`src/rtl/riscv_pkg.sv`:
```
// Shared constants and types for the memory-access stage.
package riscv_pkg;

    // Load/store funct3 encodings
    localparam logic [2:0] F3_LB  = 3'b000;
    localparam logic [2:0] F3_LH  = 3'b001;
    localparam logic [2:0] F3_LW  = 3'b010;
    localparam logic [2:0] F3_LBU = 3'b100;
    localparam logic [2:0] F3_LHU = 3'b101;
    localparam logic [2:0] F3_SB  = 3'b000;
    localparam logic [2:0] F3_SH  = 3'b001;
    localparam logic [2:0] F3_SW  = 3'b010;

    typedef enum logic [1:0] {
        IDLE = 2'd0,
        REQ  = 2'd1,
        WAIT = 2'd2
    } mem_state_e;

    typedef enum logic [1:0] {
        SZ_BYTE = 2'd0,
        SZ_HALF = 2'd1,
        SZ_WORD = 2'd2
    } acc_size_e;

    // Illegal size encodings fall back to a full-word access
    function automatic acc_size_e size_of(input logic [2:0] funct3);
        case (funct3[1:0])
            2'b00:   return SZ_BYTE;
            2'b01:   return SZ_HALF;
            default: return SZ_WORD;
        endcase
    endfunction

endpackage

```
`src/rtl/riscv_lsu_align.sv`:
```
// Byte-lane handling for the memory stage: byte enables, store replication,
// alignment check and load lane extraction with sign/zero extension.
module riscv_lsu_align
    import riscv_pkg::*;
(
    input  logic [1:0]  lane,
    input  logic [2:0]  funct3,
    input  logic [31:0] store_data,
    input  logic [31:0] load_raw,
    output logic [3:0]  be,
    output logic [31:0] wdata,
    output logic        misalign,
    output logic [31:0] load_data
);

    logic [31:0] shifted;
    logic        is_unsigned;

    assign shifted     = load_raw >> {lane, 3'b000};
    assign is_unsigned = funct3[2];

    // Size-dependent lane logic
    always_comb begin
        be        = 4'b1111;
        wdata     = store_data;
        misalign  = 1'b0;
        load_data = load_raw;
        case (size_of(funct3))
            SZ_BYTE: begin
                be        = 4'b0001 << lane;
                wdata     = {4{store_data[7:0]}};
                load_data = is_unsigned ? {24'd0, shifted[7:0]}
                                        : {{24{shifted[7]}}, shifted[7:0]};
            end
            SZ_HALF: begin
                be        = 4'b0011 << lane;
                wdata     = {2{store_data[15:0]}};
                misalign  = lane[0];
                load_data = is_unsigned ? {16'd0, shifted[15:0]}
                                        : {{16{shifted[15]}}, shifted[15:0]};
            end
            default: begin
                misalign = (lane != 2'b00);
            end
        endcase
    end

endmodule

```
`src/rtl/riscv_mem.sv`:
```
// Memory-access pipeline stage: runs one load/store at a time on the data
// port, stalls upstream until it completes and registers write-back data.
//
//   state | meaning
//   IDLE  | no transaction in flight; aligned op requests combinationally
//   REQ   | request presented, waiting for grant
//   WAIT  | load granted, waiting for read data
module riscv_mem
    import riscv_pkg::*;
#(
    parameter int WORD_SIZE     = 32,
    parameter int REGFILE_COUNT = 32,
    localparam int RI           = $clog2(REGFILE_COUNT)
) (
    input  logic                 clk_i,
    input  logic                 rst_ni,
    input  logic                 valid_i,
    input  logic [WORD_SIZE-1:0] alu_out_i,
    input  logic [WORD_SIZE-1:0] read_data1_i,
    input  logic [RI-1:0]        write_reg_i,
    input  logic                 mem_read_i,
    input  logic                 mem_write_i,
    input  logic [2:0]           funct3_i,
    input  logic                 reg_write_i,
    input  logic                 branch_i,
    input  logic                 alu_zero_i,
    input  logic [WORD_SIZE-1:0] jp_addr_i,
    output logic                 stall_o,
    output logic                 pc_src_o,
    output logic [WORD_SIZE-1:0] jp_addr_o,
    output logic                 dmem_req_o,
    output logic                 dmem_we_o,
    output logic [WORD_SIZE-1:0] dmem_addr_o,
    output logic [3:0]           dmem_be_o,
    output logic [WORD_SIZE-1:0] dmem_wdata_o,
    input  logic                 dmem_gnt_i,
    input  logic                 dmem_rvalid_i,
    input  logic [WORD_SIZE-1:0] dmem_rdata_i,
    output logic                 valid_o,
    output logic [RI-1:0]        write_reg_o,
    output logic                 reg_write_o,
    output logic [WORD_SIZE-1:0] wb_data_o,
    output logic                 misalign_o
);

    mem_state_e     state;
    logic [3:0]     be_c;
    logic [31:0]    wdata_c;
    logic [31:0]    load_c;
    logic           misalign_c;
    logic           mem_op;
    logic           aligned_op;
    logic           store_done;

    riscv_lsu_align u_align (
        .lane       (alu_out_i[1:0]),
        .funct3     (funct3_i),
        .store_data (read_data1_i),
        .load_raw   (dmem_rdata_i),
        .be         (be_c),
        .wdata      (wdata_c),
        .misalign   (misalign_c),
        .load_data  (load_c)
    );

    assign mem_op     = valid_i & (mem_read_i | mem_write_i);
    assign aligned_op = mem_op & ~misalign_c;

    // Request, stall and branch resolution are all combinational
    always_comb begin
        dmem_req_o   = ((state == IDLE) & aligned_op) | ((state == REQ) & valid_i);
        dmem_we_o    = dmem_req_o & mem_write_i;
        store_done   = dmem_req_o & dmem_gnt_i & mem_write_i;
        stall_o      = (dmem_req_o & ~store_done) | ((state == WAIT) & ~dmem_rvalid_i);
        dmem_addr_o  = valid_i ? {alu_out_i[WORD_SIZE-1:2], 2'b00} : '0;
        dmem_be_o    = valid_i ? be_c : 4'b0000;
        dmem_wdata_o = valid_i ? wdata_c : '0;
        pc_src_o     = valid_i & branch_i & alu_zero_i;
        jp_addr_o    = valid_i ? jp_addr_i : '0;
    end

    // Transaction FSM and write-back register
    always_ff @(posedge clk_i or negedge rst_ni) begin
        if (!rst_ni) begin
            state       <= IDLE;
            valid_o     <= 1'b0;
            reg_write_o <= 1'b0;
            misalign_o  <= 1'b0;
            write_reg_o <= '0;
            wb_data_o   <= '0;
        end else begin
            valid_o     <= 1'b0;
            reg_write_o <= 1'b0;
            misalign_o  <= 1'b0;
            case (state)
                IDLE: begin
                    if (valid_i & ~mem_op) begin
                        valid_o     <= 1'b1;
                        wb_data_o   <= alu_out_i;
                        write_reg_o <= write_reg_i;
                        reg_write_o <= reg_write_i;
                    end else if (mem_op & misalign_c) begin
                        valid_o     <= 1'b1;
                        misalign_o  <= 1'b1;
                        wb_data_o   <= alu_out_i;
                        write_reg_o <= write_reg_i;
                    end else if (aligned_op) begin
                        if (!dmem_gnt_i) begin
                            state <= REQ;
                        end else if (mem_write_i) begin
                            valid_o     <= 1'b1;
                            wb_data_o   <= alu_out_i;
                            write_reg_o <= write_reg_i;
                        end else begin
                            state <= WAIT;
                        end
                    end
                end
                REQ: begin
                    if (dmem_gnt_i) begin
                        if (mem_write_i) begin
                            state       <= IDLE;
                            valid_o     <= 1'b1;
                            wb_data_o   <= alu_out_i;
                            write_reg_o <= write_reg_i;
                        end else begin
                            state <= WAIT;
                        end
                    end
                end
                WAIT: begin
                    if (dmem_rvalid_i) begin
                        state       <= IDLE;
                        valid_o     <= 1'b1;
                        wb_data_o   <= load_c;
                        write_reg_o <= write_reg_i;
                        reg_write_o <= reg_write_i;
                    end
                end
                default: state <= IDLE;
            endcase
        end
    end

endmodule

```
`config.mk`:
```
export PLATFORM = ihp-sg13g2
export DESIGN_NAME = riscv_mem
export DESIGN_NICKNAME = d
export VERILOG_FILES = /design/src/rtl/riscv_pkg.sv /design/src/rtl/riscv_lsu_align.sv /design/src/rtl/riscv_mem.sv
export SDC_FILE = /design/constraint.sdc
export NUM_CORES = 1
export LEC_CHECK = 0
export BUFFER_PORTS_ARGS = -buffer_cell sg13g2_buf_2
export CELL_PAD_IN_SITES_DETAIL_PLACEMENT = 0
export CELL_PAD_IN_SITES_GLOBAL_PLACEMENT = 2
export CORE_MARGIN = 18
export CORE_UTILIZATION = 24
export CTS_CLUSTER_SIZE = 5
export DETAILED_ROUTE_END_ITERATION = 10
export HOLD_SLACK_MARGIN = 0.06
export PLACE_DENSITY = 0.87
export RECOVER_POWER = 100
export SYNTH_ARGS = -nofsm -noshare
export SYNTH_HDL_FRONTEND = slang
export SYNTH_SLANG_ARGS = --single-unit
```
`constraint.sdc`:
```
create_clock -name clk_i -period 1.6 [get_ports clk_i]
set_input_delay 0.08 -clock clk_i [delete_from_list [all_inputs] [get_ports clk_i]]
set_output_delay 0.08 -clock clk_i [all_outputs]
set_load 0.01 [all_outputs]
```
==> impl_metrics.csv <==
group,metric,value,unit
detailed_routing,drt-initial-drc-count,195,
synthesis,syn_inst,541,
critical_path,crit_family,"buffers and inverters",
timing,slew_viol_final,0,
final_layout,diodes,0,
detailed_routing,firstDrtPassIters,4,
timing,clock.fmax,0.700,GHz
synthesis,synth-seq-cells,42,
grt,track_usage,8.29,%
cts,cts_setup_buffers,0,
power,p_leak,1170,nW
detailed_routing,vias,4877,
final_layout,layout-drive-gt1-share,18.2,%
synthesis,synth_ff_type,"dfrbpq_1",
synthesis,synth_top_area_share,30.2,%
status,status,"complete, no violations",
synthesis,syn_area_per_cell,12.6,um^2
grt,grt-busiest-layer,"Metal2",
grt,grt_max_degree,9,
grt,grt_pass1_wl,38.5,mm
die,design.die.area,41800,um^2
synthesis,netlist-cell-type-count,31,
grt,use_metal2,19.2,%
job,maxCapViolCount,0,
timing,hold_violations,0,
grt,antenna_found_initial,0,
timing,rsz0062_at_grt,"false",
cts,clk_path_buf_depth,2,
cts,cts_tree,"done",
timing,fin_tns_setup,0,ps
cts,clockRootBuffer,"buf_8",
synthesis,synth_top_cell_by_area,"dfrbpq_1",
power,worst_ir_drop_vdd,6260,uV
die,row_count,44,
cts,clock-sinks,42,
cts,cts_buffers,9,
placed_design,place_hpwl,23.3,mm
timing,fin_hold_ws,64.3,ps
placed_design,numPortBuffers,287,
critical_path,worst_ep_required_time,1660,ps
cts,insertion_delay,180,ps
timing,drv_fanout,0,
critical_path,cp-end-kind,"flip-flop",
synthesis,yosys-top-cells-area,"dfrbpq_1 30%, a21oi_1 9.2%, and2_1 9.2%",
detailed_routing,drc,0,
final_layout,areaGrowthSynthToFinish,39.6,%
placed_design,dp_slack,177,ps
die,pin_count,290,
timing,skew,3.86,ps
timing,tightest_slew,324,ps
critical_path,path_max_fanout,7,
cts,cts-htree-levels,3,
detailed_routing,routed_wl,26.8,mm
detailed_routing,drt-wirelength-per-cell,30.5,um
critical_path,cp_num_buf_inv,3,
timing,layout_setup_ws,172,ps
die,start_util,24.4,%
critical_path,crit_cells,8,
detailed_routing,viasPerCell,5.55,
synthesis,mappedNetlistArea,6810,um^2
detailed_routing,ant_nets,0,
synthesis,yosys_warnings,1,
final_layout,final_common_cell,"buf_1",
critical_path,slowest_delay,230,ps
timing,fin_crit,1430,ps
grt,grt_pass1_vias,5178,
timing,relSlewSlack,87.1,%
min_path,min_path_cells,3,
grt,grtUsagemetal3,14.4,%
critical_path,crit_type,"flip-flop to flip-flop",
grt,grt-ovfl-total,0,
critical_path,arrival,1490,ps
critical_path,crit_slowest_cell,"dfrbpq_1",
final_layout,nets,1021,
grt,gr-usage-metal4,0,%
min_path,min_path_type,"input port to flip-flop",
die,die_y,204,um
power,p_per_area,395,nW/um^2
die,die_w,204,um
synthesis,yosysSeqAreaShare,30.2,%
critical_path,ff2ff_path_depth,8,
timing,min_period_over_period,89.3,%
die,design.core.area,27900,um^2
final_layout,final_cell_mix,"223 x buf_1, 147 x buf_2, 85 x nand2_1, 69 x and2_1, 69 x a21oi_1",
cts,path_clk_slew,30,ps
timing,setup_viol,0,
critical_path,crit_chain,"buf_1 > nor2b_1 > nand2_2 > nor4_2 > buf_2 > buf_1 > a21oi_1 > nand2_1",
critical_path,path_common_cell,"buf_1",
placed_design,gp_congestion,0.594,
die,well_tap_count,0,
critical_path,start_kind,"flip-flop",
sequential cells by signal, indices dropped and copies added (netlist names):
register and count:
wb_data_o 32, write_reg_o 5, state 2, misalign_o 1, reg_write_o 1, valid_o 1
worst reg2reg max path, delay by kind of cell, from the launching register on:
kind                   cells  stage delay (ps)
DFF                        1              230
and+or+nand+nor            4              510
AOI/OAI and AO/OA          1               70
buffers and inverters      3              510
synth_stat cells, drive strengths merged (2+ instances only):
cell type and count:
mux2 19, and2 69, dfrbpq 42, nand3b 2
o21ai 40, a22oi 35, nor3 6, nor2 32
a21oi 69, a221oi 15, a21o 5, nand3 10
mux4 2, buf 49, nor2b 11, or2 3
nand2 86, inv 24, nand4 5, nand2b 12
area by class of cell:
| class | count | area, um^2 |
|---|---|---|
| Inverter | 24 | 132 |
| Multi-Input combinational cell | 425 | 4080 |
| Clock inverter | 6 | 32.7 |
| Clock buffer | 9 | 212 |
| Sequential cell | 42 | 2060 |
| Fill cell | 2034 | 18400 |
| Tie cell | 2 | 14.5 |
| Timing Repair Buffer | 371 | 2970 |
cell families (layout without fill, tap and decap cells):
family                 after synthesis  in the layout  share of synthesized area, %
AOI/OAI and AO/OA                  164            164                          24.2
muxes                               21             21                          6.19
and+or+nand+nor                    240            240                          29.6
other                                1              2                         0.107
buffers and inverters               73            410                          9.60
DFF                                 42             42                          30.2
report_power, final:
group / switching, mW / internal [mW]
Sequential: 0.107 / 1.77
Clock: 0.311 / 0.425
Combinational: 0.643 / 0.494
Total: 1.06 / 2.69
metrics by stage:
| stage | area (um^2) | cells | power (mW) | util (%) |
|---|---|---|---|---|
| 6_report | 9500 | 879 | 3.75 | 34.0 |
| 5_1_grt | 9500 | 879 | 3.96 | 34.0 |
| 4_1_cts | 9770 | 879 | 3.87 | 35.0 |
| 3_5_place_dp | 9510 | 863 | 3.13 | 34.0 |
| 3_3_place_gp | 9510 | 863 | 3.13 | 34.0 |
| 2_1_floorplan | 6810 | 542 | 2.49 | - |
worst paths after layout:
path / startpoint / end / slack [ps]
max: state[1] / wb_data_o[18] / 170
min: reg_write_i / reg_write_o / 60
max reg2reg: state[1] / wb_data_o[18] / 170
min reg2reg: wb_data_o[3] / wb_data_o[3] / 290
max in group asynchronous: rst_ni / wb_data_o[19] / 920
min in group asynchronous: rst_ni / wb_data_o[3] / 90
layer usage:
layer	wire (um)	share of wire, %
Metal2	13100	49
Metal3	13200	49
Metal5	25	0.093
Metal4	498	1.9
repair_timing:
item | in CTS | in global routing
hold endpoints to repair | 1 | 0
resized for setup | 0 | 1
hold buffers | 1 | 0
setup endpoints to repair | 0 | 3
Note: power is estimated with default switching activity, not from simulation.
